===== src/rtl/trim_rx_pkg.sv =====
// -----------------------------------------------------------------------------
// trim_rx_pkg
// Shared definitions for the serial trim-code receiver:
//   state_t        FSM state encoding (IDLE=0, RECV=1, DONE=2)
//   TRIM_WIDTH_DEF default trim word width
//   BIT_CNT_W      width of the received-bit counter (saturates at BIT_CNT_MAX)
//   sat_inc()      saturating increment for the bit counter
// -----------------------------------------------------------------------------
package trim_rx_pkg;

  typedef enum logic [1:0] {
    ST_IDLE = 2'd0,
    ST_RECV = 2'd1,
    ST_DONE = 2'd2
  } state_t;

  localparam int TRIM_WIDTH_DEF = 12;
  localparam int BIT_CNT_W      = 5;
  localparam logic [BIT_CNT_W-1:0] BIT_CNT_MAX = 5'd31;

  // Bit counter increment that sticks at its maximum instead of wrapping.
  function automatic logic [BIT_CNT_W-1:0] sat_inc(input logic [BIT_CNT_W-1:0] v);
    logic [BIT_CNT_W-1:0] r;
    if (v == BIT_CNT_MAX) begin
      r = v;
    end else begin
      r = v + BIT_CNT_W'(1);
    end
    return r;
  endfunction

endpackage


===== src/rtl/trim_sync.sv =====
// -----------------------------------------------------------------------------
// trim_sync
// Brings the asynchronous ENCLK/DIN pins into the CLOCK_50 domain and turns
// ENCLK transitions into single-cycle rise/fall pulses.
// Optional feature macro: TRIM_RX_DEGLITCH_EN -- when defined, the synchronized
// ENCLK level only changes after FILT_CYCLES consecutive equal samples.
// Ports:
//   i_clk    system clock
//   i_rst_n  asynchronous reset, active-low
//   i_enclk  raw serial clock pin (idle low)
//   i_din    raw serial data pin
//   o_din_s  synchronized data (2-FF)
//   o_rise   one-cycle pulse on a detected ENCLK rising edge
//   o_fall   one-cycle pulse on a detected ENCLK falling edge
// -----------------------------------------------------------------------------
module trim_sync
  import trim_rx_pkg::*;
#(
  parameter int FILT_CYCLES = 4
) (
  input  logic i_clk,
  input  logic i_rst_n,
  input  logic i_enclk,
  input  logic i_din,
  output logic o_din_s,
  output logic o_rise,
  output logic o_fall
);

  if (FILT_CYCLES < 1) begin : g_bad_filt
    $error("trim_sync: FILT_CYCLES must be at least 1");
  end

  logic r_enclk_meta;
  logic r_enclk_sync;
  logic r_enclk_prev;
  logic r_din_meta;
  logic r_din_sync;
  logic w_enclk_lvl;

  // Two-stage synchronizers for both pins.
  always_ff @(posedge i_clk or negedge i_rst_n) begin
    if (!i_rst_n) begin
      r_enclk_meta <= 1'b0;
      r_enclk_sync <= 1'b0;
      r_din_meta   <= 1'b0;
      r_din_sync   <= 1'b0;
    end else begin
      r_enclk_meta <= i_enclk;
      r_enclk_sync <= r_enclk_meta;
      r_din_meta   <= i_din;
      r_din_sync   <= r_din_meta;
    end
  end

`ifdef TRIM_RX_DEGLITCH_EN
  localparam int FW = $clog2(FILT_CYCLES) + 1;

  logic          r_enclk_filt;
  logic [FW-1:0] r_filt_cnt;

  // Accept a new ENCLK level only once it has persisted for FILT_CYCLES samples.
  always_ff @(posedge i_clk or negedge i_rst_n) begin
    if (!i_rst_n) begin
      r_enclk_filt <= 1'b0;
      r_filt_cnt   <= {FW{1'b0}};
    end else if (r_enclk_sync == r_enclk_filt) begin
      r_filt_cnt   <= {FW{1'b0}};
    end else if (r_filt_cnt == FW'(FILT_CYCLES - 1)) begin
      r_enclk_filt <= r_enclk_sync;
      r_filt_cnt   <= {FW{1'b0}};
    end else begin
      r_filt_cnt   <= r_filt_cnt + FW'(1);
    end
  end

  assign w_enclk_lvl = r_enclk_filt;
`else
  assign w_enclk_lvl = r_enclk_sync;
`endif

  // Delayed copy of the (possibly filtered) level for edge detection.
  always_ff @(posedge i_clk or negedge i_rst_n) begin
    if (!i_rst_n) begin
      r_enclk_prev <= 1'b0;
    end else begin
      r_enclk_prev <= w_enclk_lvl;
    end
  end

  assign o_din_s = r_din_sync;
  assign o_rise  = w_enclk_lvl & ~r_enclk_prev;
  assign o_fall  = ~w_enclk_lvl & r_enclk_prev;

endmodule


===== src/rtl/trim_rx.sv =====
// -----------------------------------------------------------------------------
// trim_rx
// Receiver for the serial ENCLK/DOUT trim-code link. Shifts in DIN LSB-first on
// each detected ENCLK falling edge and, once ENCLK has been quiet for
// IDLE_CYCLES, reports the last WIDTH bits (VALID) or flags a short frame (ERR).
// Optional feature macro: TRIM_RX_DEGLITCH_EN (ENCLK deglitch filter in trim_sync).
// Ports:
//   CLOCK_50   system clock, sole clock of the block
//   RST_N      asynchronous reset, active-low
//   ENCLK      serial clock from the transmitter, asynchronous, idle low
//   DIN        serial data, changes on ENCLK rise
//   TRIM_CODE  last complete received word
//   VALID      one-cycle pulse when TRIM_CODE updates
//   ERR        one-cycle pulse on a frame shorter than WIDTH bits
//   BUSY       high while a frame is in progress
//   BIT_CNT    bits received in the current/last frame, saturating at 31
// -----------------------------------------------------------------------------
module trim_rx
  import trim_rx_pkg::*;
#(
  parameter int WIDTH       = TRIM_WIDTH_DEF,
  parameter int IDLE_CYCLES = 20000000,
  parameter int FILT_CYCLES = 4
) (
  input  logic                 CLOCK_50,
  input  logic                 RST_N,
  input  logic                 ENCLK,
  input  logic                 DIN,
  output logic [WIDTH-1:0]     TRIM_CODE,
  output logic                 VALID,
  output logic                 ERR,
  output logic                 BUSY,
  output logic [BIT_CNT_W-1:0] BIT_CNT
);

  localparam int IDLE_W = $clog2(IDLE_CYCLES + 1);
  localparam logic [IDLE_W-1:0]    IDLE_MAX  = IDLE_W'(IDLE_CYCLES);
  localparam logic [BIT_CNT_W-1:0] WIDTH_CNT = BIT_CNT_W'(WIDTH);

  logic w_din_s;
  logic w_rise;
  logic w_fall;

  state_t                r_state;
  state_t                w_state_nxt;
  logic [WIDTH-1:0]      r_sreg;
  logic [IDLE_W-1:0]     r_idle_cnt;
  logic [BIT_CNT_W-1:0]  r_bit_cnt;
  logic [WIDTH-1:0]      r_code;
  logic                  r_valid;
  logic                  r_err;
  logic                  r_busy;

  trim_sync #(
    .FILT_CYCLES (FILT_CYCLES)
  ) u_sync (
    .i_clk   (CLOCK_50),
    .i_rst_n (RST_N),
    .i_enclk (ENCLK),
    .i_din   (DIN),
    .o_din_s (w_din_s),
    .o_rise  (w_rise),
    .o_fall  (w_fall)
  );

  // FSM state register.
  always_ff @(posedge CLOCK_50 or negedge RST_N) begin
    if (!RST_N) begin
      r_state <= ST_IDLE;
    end else begin
      r_state <= w_state_nxt;
    end
  end

  // Next-state logic; edges seen during DONE are deliberately dropped.
  always_comb begin
    w_state_nxt = r_state;
    case (r_state)
      ST_IDLE: begin
        if (w_rise) begin
          w_state_nxt = ST_RECV;
        end else begin
          w_state_nxt = ST_IDLE;
        end
      end
      ST_RECV: begin
        if (r_idle_cnt == IDLE_MAX) begin
          w_state_nxt = ST_DONE;
        end else begin
          w_state_nxt = ST_RECV;
        end
      end
      ST_DONE: w_state_nxt = ST_IDLE;
      default: w_state_nxt = ST_IDLE;
    endcase
  end

  // Shift register and bit counter: cleared at frame start, advanced on falls.
  always_ff @(posedge CLOCK_50 or negedge RST_N) begin
    if (!RST_N) begin
      r_sreg    <= {WIDTH{1'b0}};
      r_bit_cnt <= {BIT_CNT_W{1'b0}};
    end else if ((r_state == ST_IDLE) && w_rise) begin
      r_sreg    <= {WIDTH{1'b0}};
      r_bit_cnt <= {BIT_CNT_W{1'b0}};
    end else if ((r_state == ST_RECV) && w_fall) begin
      r_sreg    <= {w_din_s, r_sreg[WIDTH-1:1]};
      r_bit_cnt <= sat_inc(r_bit_cnt);
    end else begin
      r_sreg    <= r_sreg;
      r_bit_cnt <= r_bit_cnt;
    end
  end

  // Quiet-time counter: any ENCLK edge restarts it; it parks at IDLE_MAX.
  always_ff @(posedge CLOCK_50 or negedge RST_N) begin
    if (!RST_N) begin
      r_idle_cnt <= {IDLE_W{1'b0}};
    end else if ((r_state != ST_RECV) || w_rise || w_fall) begin
      r_idle_cnt <= {IDLE_W{1'b0}};
    end else if (r_idle_cnt != IDLE_MAX) begin
      r_idle_cnt <= r_idle_cnt + IDLE_W'(1);
    end else begin
      r_idle_cnt <= r_idle_cnt;
    end
  end

  // Frame verdict in DONE plus registered BUSY.
  always_ff @(posedge CLOCK_50 or negedge RST_N) begin
    if (!RST_N) begin
      r_code  <= {WIDTH{1'b0}};
      r_valid <= 1'b0;
      r_err   <= 1'b0;
      r_busy  <= 1'b0;
    end else begin
      r_valid <= 1'b0;
      r_err   <= 1'b0;
      r_busy  <= (w_state_nxt != ST_IDLE);
      if (r_state == ST_DONE) begin
        if (r_bit_cnt >= WIDTH_CNT) begin
          r_code  <= r_sreg;
          r_valid <= 1'b1;
        end else begin
          r_err   <= 1'b1;
        end
      end
    end
  end

  assign TRIM_CODE = r_code;
  assign VALID     = r_valid;
  assign ERR       = r_err;
  assign BUSY      = r_busy;
  assign BIT_CNT   = r_bit_cnt;

endmodule


===== config.mk =====
export PLATFORM = ihp-sg13g2
export DESIGN_NAME = trim_rx
export DESIGN_NICKNAME = d
export VERILOG_FILES = /design/src/rtl/trim_rx_pkg.sv /design/src/rtl/trim_sync.sv /design/src/rtl/trim_rx.sv
export SDC_FILE = /design/constraint.sdc
export NUM_CORES = 1
export LEC_CHECK = 0
export BUFFER_PORTS_ARGS = -buffer_cell sg13g2_buf_2
export CAP_MARGIN = 20
export CORE_MARGIN = 24
export CORE_UTILIZATION = 53
export DETAILED_ROUTE_END_ITERATION = 12
export PLACE_DENSITY_LB_ADDON = 0.1
export RECOVER_POWER = 100
export SYNTH_ARGS = -nofsm -noshare
export SYNTH_HDL_FRONTEND = slang
export SYNTH_SLANG_ARGS = --single-unit

===== constraint.sdc =====
create_clock -name CLOCK_50 -period 1.2 [get_ports CLOCK_50]
set_input_delay 0.12 -clock CLOCK_50 [delete_from_list [all_inputs] [get_ports CLOCK_50]]
set_output_delay 0.12 -clock CLOCK_50 [all_outputs]
set_load 0.01 [all_outputs]

After elaboration in Yosys (flattened, before gate mapping)
Index checks and enable logic that the tools add are counted.

operators by class
  divide/modulo/power cells = 0
  multipliers = 0
  shift operators = 0
  $lt $le $gt $ge = 1
  bitwise gates (word level) = 4
  multiplexer cells = 14
  equality and inequality tests = 7
  add/subtract/negate cells = 2
  reduce and logical (&&, ||, !) cells = 10

operators with widths
  kind                                                                count
  2-to-1 mux 25 bit                                                   2
  adder 25 x 1 -> 25 bit (second input constant)                      1
  equality test 25 bit (second input constant)                        1
  != test 25 bit (second input constant)                              1
  2-to-1 mux 12 bit                                                   2
  2-to-1 mux 5 bit                                                    3
  nonzero test 2 bit                                                  3
  adder 5 x 1 -> 5 bit (second input constant)                        1
  equality test 5 bit (second input constant)                         1
  greater-or-equal comparator 5 x 4 -> 1 bit (second input constant)  1
  2-to-1 mux 1 bit                                                    5
  case mux 2 bit (2 select lines)                                     1
  AND reduction 2 bit                                                 2
  AND 1 bit                                                           2
  equality test 2 x 1 -> 1 bit (second input constant)                1
  equality test 2 bit (second input constant)                         1
  logical AND 1 bit                                                   2
  logical NOT 2 bit                                                   1
  logical OR 1 bit                                                    2
  2-to-1 mux 2 bit                                                    1
  != test 2 x 1 -> 1 bit (second input constant)                      1
  != test 2 bit (second input constant)                               1
  NOT 1 bit                                                           2

word-level totals
  bits in registers = 64
  logic and storage cells = 51
  memories kept = 0
  ROM bits = 0
  bits in writable memories = 0
  input bits = 4
  bits in latches = 0
  output and inout bits = 20

Logic depth before layout (Yosys ltp)
Gate-level depths: netlist (run 1).

  depth in word-level cells = 5
  gate-level depth with buffers = 6
  mapped depth without buffers = 4

Hierarchy
Synthesis (run 1) repeated with hierarchy kept, for this count alone.

unflattened totals
  cell total of the unflattened synthesis = 280
  area total of the unflattened synthesis = 5,374.3 sq um

by module, submodules not included
  module     times used  sequential area each (sq um)  area an instance (sq um)  cells an instance
  trim_rx    1           2,890.3                       5,111.2                   273
  trim_sync  1           244.9                         263.1                     7

Least setup slack after synthesis (run 1)
Ideal clock, no wire load.

  kind = register to register
  start point = register r_idle_cnt[0]
  end point = register r_idle_cnt[20]
  library setup time = 0.126 ns
  stages on the path, launching flop included = 6
  arrival = 1.024 ns
  clock period less this slack = 1.150 ns
  required time = 1.074 ns
  path slack = 0.050 ns
  path through = dfrbpq_1 > nand4_1 > or4_1 > buf_4 > or3_1 > a21oi_1

between the ends
  cells in the longest elaborated chain, start to end = 3
  elaborated cells between the ends (all ways) = 5
  those cells by class = add/sub: 1; eq/ne: 1; mux: 2; reduce/logical: 1

ends and longest elaborated chain
  item                    line            text
  from (decl)             trim_rx.sv:47   logic [IDLE_W-1:0] r_idle_cnt;
  from (signal assigned)  trim_rx.sv:118  r_idle_cnt <= {IDLE_W{1'b0}};
  from (signal assigned)  trim_rx.sv:120  r_idle_cnt <= {IDLE_W{1'b0}};
  from (signal assigned)  trim_rx.sv:122  r_idle_cnt <= r_idle_cnt + IDLE_W'(1);
  adder 25 x 1 -> 25 bit  trim_rx.sv:122
  2-to-1 mux 25 bit       trim_rx.sv:121  end else if (r_idle_cnt != IDLE_MAX) begin
  2-to-1 mux 25 bit       trim_rx.sv:119  end else if ((r_state != ST_RECV) || w_rise || w_fall) begin

Parallel ways exist; a longest one is shown, timed or not. The select of a mux whose other input is x is not followed.
A chain may end at the register's enable or synchronous reset.

Worst setup path in the final report (run 1)
  start point = register r_idle_cnt[2]
  end point = register r_idle_cnt[20]

The elaborated chain is that of the path after synthesis.

==> results.txt, run 1 <==
H-tree lvl count - 4
Leakage - 238 nW
GRT Overall Usage - 0.0557
WL/cell - 23.1 um
Final Hold Vio Count - 0
CP peak stage delay - 0.27 ns
GP Congestion - 0.488
Reg2reg end - r_idle_cnt[20]
CP startpoint - r_idle_cnt[2]
Final min period - 1.13 ns
Synthesis-stage register bit count - 64
DRC - 0
CTS buffer count - 17
Clk sinks - 64
Post-layout util - 0.651
Ys Warns - 1
Final net count - 355
Min-delay worst type - input port to async pin
Slew headroom - 0.906
Fmax - 885 MHz
Metal2 WL - 4.22 mm
Clock buffer depth - 2
Status - finished, violations left
Buf/Inv on CP - 1
Worst-case reg-to-reg path depth - 5
Clock skew - 0.00376 ns
Most frequent cells in the layout - 64 x dfrbpq_1, 60 x buf_1, 36 x nand2_1
Placed instance area - 5690 um^2
Die Wd - 147 um
Placed Cells incl. Taps - 328
Final cell count without fillers - 349
Max Cap Viol - 0
DR vias - 2180
Number of nets with antenna violations after routing - 0
PD cells - 830 nW/um^2
Kind of critical path - register to register
Antenna violations before repair - 0
CTS Root Cell - buf_4
Syn Std Cell Area - 5220 um^2
Worst Path Arrival - 1.33 ns
Worst flop-to-flop path startpoint - r_idle_cnt[2]
Measured slew at the worst slew-check pin - 0.236 ns
Pre-CTS setup slack - 0.0802 ns
Die Area - 21700 um^2
Num rows - 25
Total grt overflow - 0
Crit. End Element - register
P&R area growth vs syn - 16.6%
ANT cells - 0
Max Fanout on Critical Path - 8
Register area share after synthesis - 0.601
CTS clk-pin slew, worst paths - 0.03 ns
Design Area, Final - 6090 um^2
Crit share post-route - 0.941
Vias/cell - 6.25
Reg2reg setup slack - 0.07 ns
Worst-skew pair later-pin latency - 0.33 ns
Post-Syn Nets - 277
Largest net degree at the start of global routing - 17
Setup TNS - 0 ns
Crit-path slowest cell - or4_1
Post-DP HPWL - 5.90 mm
Commonest non-fill, non-tap cell in the layout - dfrbpq_1
Pwr Total - 5.05 mW
Post-synth cell types - 25
Starting Density - 0.559
Core Region - 9340 um^2
PortBufs - 23
Endpoints failing setup - 0
Io pins - 24
Final WS setup - 0.0704 ns
WL final - 8.07 mm
CP Capture Point - r_idle_cnt[20]
DRT iter0 DRCs - 155
CTS tree - done
Vias in the first global route - 2218
Avg Inst Size Synth - 19.1 um^2
Peak supply drop - 13.8 mV
Ratio of cells with drive above 1 in the final layout - 0.0745
Fin. max-slew vios - 0
Crit path max-delay family - simple AND/OR/NAND/NOR gates
WHS - 0.115 ns
WL Metal3 - 3.73 mm
Chip height - 147 um
Pins over their fanout limit - 1
Cells after Synth - 273
Worst EP required - 1.40 ns
Crit-path cells - nand4_1 > or4_1 > buf_2 > or3_1 > a21oi_1
First-pass GRT wire length - 13.4 mm
Startpoint Class - register
N_taps - 0
Metal4 WL - 112 um
DRT Pass-1 Iters - 4
Failing checks - max-fanout violations
Critical Path Stages - 5
## routing by layer
| metal | up-vias | share of wire | track usage |
|---|---|---|---|
| Metal5 | - | 0 | 0 |
| Metal4 | 0 | 0.014 | 0 |
| Metal3 | 33 | 0.46 | 0.0894 |
| Metal2 | 983 | 0.52 | 0.139 |
| Metal1 | 1164 | - | - |
## worst min-delay path by stage
stage / from / end / slack (ns)
after floorplan: DIN / u_sync.r_din_meta / 0.15
after global placement: u_sync.r_din_meta / u_sync.o_din_s / 0.18
after detailed placement: u_sync.r_din_meta / u_sync.o_din_s / 0.18
after CTS: RST_N / r_sreg[8] / 0.03
after global routing: RST_N / r_sreg[7] / 0.11
final: RST_N / r_sreg[7] / 0.12
## repair_timing
action / in CTS / in global routing
hold endpoints to repair: 2 / 0
resized for setup: 0 / 0
endpoints found under the setup margin: 0 / 3
setup buffers: 0 / 2
hold buffers: 2 / 0
## logic make-up (layout without fill, tap and decap cells)
kind of cell | count (synthesis) | count (layout) | share of synthesized area
AND/OR/NAND/NOR | 123 | 123 | 0.217
flip-flops | 64 | 64 | 0.601
AO/OA/AOI/OAI | 35 | 35 | 0.0615
buffers and inverters | 21 | 97 | 0.0271
XOR/XNOR | 15 | 15 | 0.0417
multiplexers | 15 | 15 | 0.0521
## area by class of cell
class	instances	area [um^2]
repair buffers	70	561
multi-input cells	188	1940
flip-flops and latches	64	3140
clock buffers	17	392
inverters	10	54.4
fillers	454	3260
## registers in the layout, summed over array words and instances, names as in the netlist, 2 cells and up
name / flops
BIT_CNT: 5
r_sreg: 12
TRIM_CODE: 12
r_idle_cnt: 25
r_state: 2
## power by group
group | internal, mW | switching, mW
logic | 0.131 | 0.173
registers | 3.09 | 0.0938
clock network | 1.00 | 0.556
total | 4.23 | 0.823
## synthesized netlist by cell type, drive strengths merged
library cell | number | share of area
dfrbpq | 64 | 0.60
nand2 | 36 | 0.050
a21oi | 25 | 0.043
nor2 | 20 | 0.028
mux2 | 15 | 0.052
nand4 | 15 | 0.031
buf | 11 | 0.017
inv | 10 | 0.010
o21ai | 9 | 0.016
and2 | 8 | 0.014
nand3 | 8 | 0.014
xnor2 | 8 | 0.022
nor3 | 7 | 0.014
nor4 | 7 | 0.015
xor2 | 7 | 0.019
and4 | 6 | 0.017
or3 | 5 | 0.012
nand2b | 4 | 0.0070
or4 | 3 | 0.0083
nor2b | 2 | 0.0035
a21o | 1 | 0.0024
nand3b | 1 | 0.0024
or2 | 1 | 0.0017
No activity file was read; power rests on OpenSTA's default activity.
==> inputs of run 2 (changes only) <==
--- a/config.mk
+++ b/config.mk
@@ -14,4 +14,6 @@
 export RECOVER_POWER = 100
 export SYNTH_ARGS = -nofsm -noshare
 export SYNTH_HDL_FRONTEND = slang
+export SYNTH_HIERARCHICAL = 1
 export SYNTH_SLANG_ARGS = --single-unit
+export TNS_END_PERCENT = 10
==> run 2 against run 1 <==
The run still ends with max-fanout violations unresolved. Clock-buffer cell count unchanged. Synthesized cell count increased by 2.6%. Via count increased by 2.6%. Setup slack got worse by 0.054 ns. Global-route usage decreased by 0.11 points. Utilization decreased by 0.44 points. First-iteration DRC count increased by 5.8%. Area after synthesis increased by 3.0%. Highest routed layer unchanged.
==> results.txt, run 2 <==
DRT Pass-1 Iters - 4
Largest net degree at the start of global routing - 17
N_taps - 0
Top-area cell type share of the netlist area - 0.583
Num rows - 25
Final Hold Vio Count - 0
Area of the multi-input gates - 1940 um^2
Reg area - 3140 um^2
Metal4 WL - 173 um
Peak supply drop - 5.92 mV
Crit share post-route - 0.986
Most flop-heavy register - r_idle_cnt
Setup TNS - 0 ns
Synth top cells by count - 64 x dfrbpq_1, 34 x nand2_1, 24 x a21oi_1
Vias in the first global route - 2299
Worst EP required - 1.40 ns
Die Area - 22100 um^2
PD cells - 828 nW/um^2
Leakage - 244 nW
P&R area growth vs syn - 14.1%
Failing checks - max-fanout violations
Most common cell in the netlist - dfrbpq_1
Vias/cell - 6.26
GP Congestion - 0.505
ANT cells - 0
Design Area, Final - 6130 um^2
Final net count - 363
Post-DP HPWL - 5.95 mm
Io pins - 24
Dominant synthesized flop cell - dfrbpq_1
Avg Inst Size Synth - 19.2 um^2
Yosys top cell by area - dfrbpq_1
Die Wd - 149 um
Slew headroom - 0.911
Syn Std Cell Area - 5370 um^2
CTS tree - done
CP startpoint - r_idle_cnt[4]
Most frequent cells in the layout - 66 x buf_1, 64 x dfrbpq_1, 34 x nand2_1
Min-delay worst type - register to register
Measured slew at the worst slew-check pin - 0.223 ns
Crit. End Element - register
Synthesis-stage register bit count - 64
Core Region - 9480 um^2
Worst Path Arrival - 1.39 ns
Final cell count without fillers - 357
Startpoint Class - register
WL/cell - 22.3 um
Post-layout util - 0.647
WL final - 7.97 mm
Clock skew - 0.00359 ns
H-tree lvl count - 4
Fin. max-slew vios - 0
CTS buffer count - 17
Post-Syn Nets - 284
CTS Root Cell - buf_4
Fmax - 845 MHz
Total grt overflow - 0
Placed Cells incl. Taps - 334
Commonest non-fill, non-tap cell in the layout - buf_1
Placed instance area - 5710 um^2
Worst flop-to-flop path startpoint - r_idle_cnt[4]
Status - finished, violations left
Hold path start - u_sync/r_enclk_meta
Pre-CTS setup slack - 0.00901 ns
Final WS setup - 0.0162 ns
Worst-skew pair later-pin latency - 0.33 ns
Ys Warns - 4
RSZ-0062 raised after global routing - yes
CP peak stage delay - 0.31 ns
Pwr Total - 5.08 mW
Crit-path slowest cell - or4_1
Starting Density - 0.567
DRT iter0 DRCs - 164
Max Cap Viol - 0
DRC - 0
Endpoints failing setup - 0
Pins over their fanout limit - 1
Final min period - 1.18 ns
WHS - 0.192 ns
Fillers - 457
DR vias - 2236
Max Fanout on Critical Path - 8
Antenna violations before repair - 0
Kind of critical path - register to register
WL Metal3 - 3.48 mm
PortBufs - 23
Top post-synthesis cells by area - dfrbpq_1 58%, nand2_1 4.6%, mux2_1 4.4%
Clock buffer depth - 2
Crit-path cells - nand4_1 > or4_1 > buf_2 > or3_1 > a21oi_1
GRT Overall Usage - 0.0546
Max FFs per register - 25
Ratio of cells with drive above 1 in the final layout - 0.0840
Register area share after synthesis - 0.583
Cells after Synth - 280
CTS clk-pin slew, worst paths - 0.03 ns
Metal2 WL - 4.31 mm
First-pass GRT wire length - 13.7 mm
Number of nets with antenna violations after routing - 0
Chip height - 149 um
Clk sinks - 64
Post-synth cell types - 32
==> run 2: cell types whose count changed after synthesis, sizes merged, moves of 3 or more <==
cell,before,now
o21ai,9,13
nand2b,4,1
nand4,15,12
inv,10,13
nand3b,1,4
and2,8,5
buf,11,16
==> run 2: metal layers <==
metal   part of all wire  GRT usage  vias up
Metal1                 -          -     1173
Metal2              0.54      0.139     1017
Metal3              0.44     0.0853       46
Metal4             0.022          0        0
Metal5                 0          0        -
==> run 2: critical path: cells and delay by family (launching register included) <==
family / cells / cell delay, ns
buf+inv: 1 / 0.13
simple gates: 3 / 0.67
flops: 1 / 0.19
compound gates: 1 / 0.07
==> run 2: cell families (layout without fill, tap and decap cells) <==
kind of cell,after synthesis,in the layout,share of synthesized area
flip-flops,64,64,0.583
multiplexers,13,13,0.0439
XOR/XNOR,13,13,0.0351
buffers and inverters,29,106,0.0564
AO/OA/AOI/OAI,40,40,0.0702
AND/OR/NAND/NOR,121,121,0.211
==> run 2: power by group <==
group	internal [mW]	total, mW	switching [mW]
Combinational	0.134	0.325	0.191
Clock	1.00	1.56	0.562
Sequential	3.10	3.19	0.0864
Total	4.24	5.08	0.839
==> run 2: area by class of cell <==
cell class                 instances  area share
multi-input combinational        187       0.317
inverter                          13      0.0115
clock buffer                      17      0.0639
timing repair buffer              76      0.0964
sequential                        64       0.511
==> run 2: repair_timing <==
item                                   in CTS  in global routing
pin swaps                                   1                  5
hold buffers                                3                  0
setup buffers                               0                  3
endpoints found under the hold margin       4                  0
gates resized for setup                     0                  3
gates cloned                                0                  0
setup endpoints to repair                   1                 10
==> run 2: worst paths after layout <==
| check | endpoint | slack [ns] | cells past startpoint |
|---|---|---|---|
| max in group asynchronous | TRIM_CODE[2] | 0.32 | 4 |
| worst max register to register | r_idle_cnt[21] | 0.02 | 5 |
| worst min register to register | u_sync/r_enclk_sync | 0.19 | 0 |
| min in group asynchronous | r_idle_cnt[18] | 0.38 | 2 |
| worst max-delay path | r_idle_cnt[21] | 0.02 | 5 |
| worst min-delay path | u_sync/r_enclk_sync | 0.19 | 0 |
==> inputs of run 3 (changes only) <==
==> constraint.sdc (replaced) <==
create_clock -name CLOCK_50 -period 1.2 [get_ports CLOCK_50]
set_input_delay 0.06 -clock CLOCK_50 [delete_from_list [all_inputs] [get_ports CLOCK_50]]
set_output_delay 0.06 -clock CLOCK_50 [all_outputs]
set_load 0.01 [all_outputs]
==> run 3 against run 2 <==
The flow still finishes with violations (max-fanout violations). Maximum frequency grew 2.6%. Sequential power is essentially flat. Cell count rose by 1.1%. Critical endpoint is now r_idle_cnt[24]. Largest cell class unchanged.
==> results.txt, run 3 (same netlist as run 2, synthesis figures left out) <==
Antenna violations before repair - 0
Final net count - 367
Number of nets with antenna violations after routing - 0
Reg2reg setup slack - 0.05 ns
CTS buffer count - 17
Slew headroom - 0.863
Most flop-heavy register - r_idle_cnt
Clk sinks - 64
Max Fanout on Critical Path - 6
Num rows - 25
Post-layout util - 0.650
Pins over their fanout limit - 1
Die Area - 22100 um^2
Peak supply drop - 6.70 mV
Worst Path Arrival - 1.36 ns
CTS clk-pin slew, worst paths - 0.03 ns
Status - finished, violations left
DRT iter0 DRCs - 137
First-pass GRT wire length - 13.4 mm
Failing checks - max-fanout violations
GRT Overall Usage - 0.0543
Die Wd - 149 um
DRC - 0
Core Region - 9480 um^2
Io pins - 24
Crit share post-route - 0.961
Min-delay worst type - register to register
Vias/cell - 6.09
Worst-skew pair later-pin latency - 0.33 ns
Final Hold Vio Count - 0
WL final - 8.18 mm
Most frequent cells in the layout - 67 x buf_1, 63 x dfrbpq_1, 34 x nand2_1
Clock buffer depth - 2
CTS tree - done
Clock skew - 0.00244 ns
WL/cell - 22.6 um
PD cells - 821 nW/um^2
Chip height - 149 um
Starting Density - 0.567
Final min period - 1.15 ns
Vias in the first global route - 2272
GP Congestion - 0.505
DRT Pass-1 Iters - 4
Startpoint Class - register
ANT cells - 0
Total grt overflow - 0
Setup TNS - 0 ns
RSZ-0062 raised after global routing - yes
H-tree lvl count - 4
CTS Root Cell - buf_4
Max Cap Viol - 0
Max FFs per register - 25
Pre-CTS setup slack - 0.0354 ns
Endpoints failing setup - 0
Largest net degree at the start of global routing - 17
N_taps - 0
DR vias - 2198
Commonest non-fill, non-tap cell in the layout - buf_1
Worst EP required - 1.41 ns
Post-DP HPWL - 6.13 mm
Crit. End Element - register
Final WS setup - 0.0463 ns
Ratio of cells with drive above 1 in the final layout - 0.0886
Fmax - 867 MHz
PortBufs - 23
Kind of critical path - register to register
P&R area growth vs syn - 14.7%
Measured slew at the worst slew-check pin - 0.343 ns
Fin. max-slew vios - 0
Leakage - 243 nW
[run 3: cell count changes in the layout (fill, tap and decap cells not counted)]
cell | previous run | this run
buf_4 | 1 | 3
nor3_1 | 7 | 9
dfrbpq_1 | 64 | 63
nor3_2 | 2 | 0
buf_1 | 66 | 67
dfrbpq_2 | 0 | 1
buf_2 | 7 | 8
[run 3: worst paths after layout]
kind                              startpoint             end  cells past startpoint
max                            r_idle_cnt[6]  r_idle_cnt[24]                      5
min                        u_sync/r_din_meta  u_sync/o_din_s                      0
max reg2reg                    r_idle_cnt[6]  r_idle_cnt[24]                      5
min reg2reg                u_sync/r_din_meta  u_sync/o_din_s                      0
max in group asynchronous              RST_N    TRIM_CODE[7]                      4
min in group asynchronous              RST_N  r_idle_cnt[18]                      2
[run 3: worst max-delay path, stage by stage (launching register included)]
cell      delay (ns)
dfrbpq_1        0.19
nand4_1         0.17
or4_1           0.31
buf_1           0.11
or3_2           0.18
a21oi_1         0.07
[run 3: layer usage]
| metal | wire [um] | vias to the layer above | GRT usage | part of all wire |
|---|---|---|---|---|
| Metal1 | - | 1193 | - | - |
| Metal2 | 4410 | 970 | 0.138 | 0.54 |
| Metal3 | 3620 | 35 | 0.0851 | 0.44 |
| Metal4 | 142 | 0 | 0 | 0.017 |
| Metal5 | 0 | - | 0 | 0 |
[run 3: where the power goes]
part	internal [mW]	total [mW]	switching, mW
Combinational	0.135	0.322	0.186
Clock	1.00	1.55	0.551
Sequential	3.10	3.19	0.0857
[run 3: stage by stage]
step	power [mW]	cell area, um^2	hold WS (ns)	std cells
after detailed placement	3.55	5710	0.155	334
after global routing	5.25	6170	0.174	361
after floorplan	3.40	5370	0.0922	280
after global placement	3.54	5710	0.152	334
final	5.06	6170	0.192	361
after CTS	5.12	6150	0.185	354
[run 3: final cells by class]
cell class | count | area, um^2
Timing Repair Buffer | 80 | 637
Fill cell | 460 | 3310
Inverter | 13 | 70.8
Clock buffer | 17 | 392
Sequential cell | 64 | 3140
Multi-Input combinational cell | 187 | 1930
[run 3: what timing repair did]
item / 4_1_cts / 5_1_grt
hold buffers: 3 / 0
endpoints found under the hold margin: 5 / 0
endpoints found under the setup margin: 0 / 9
gates resized for setup: 0 / 5
setup buffers: 0 / 7
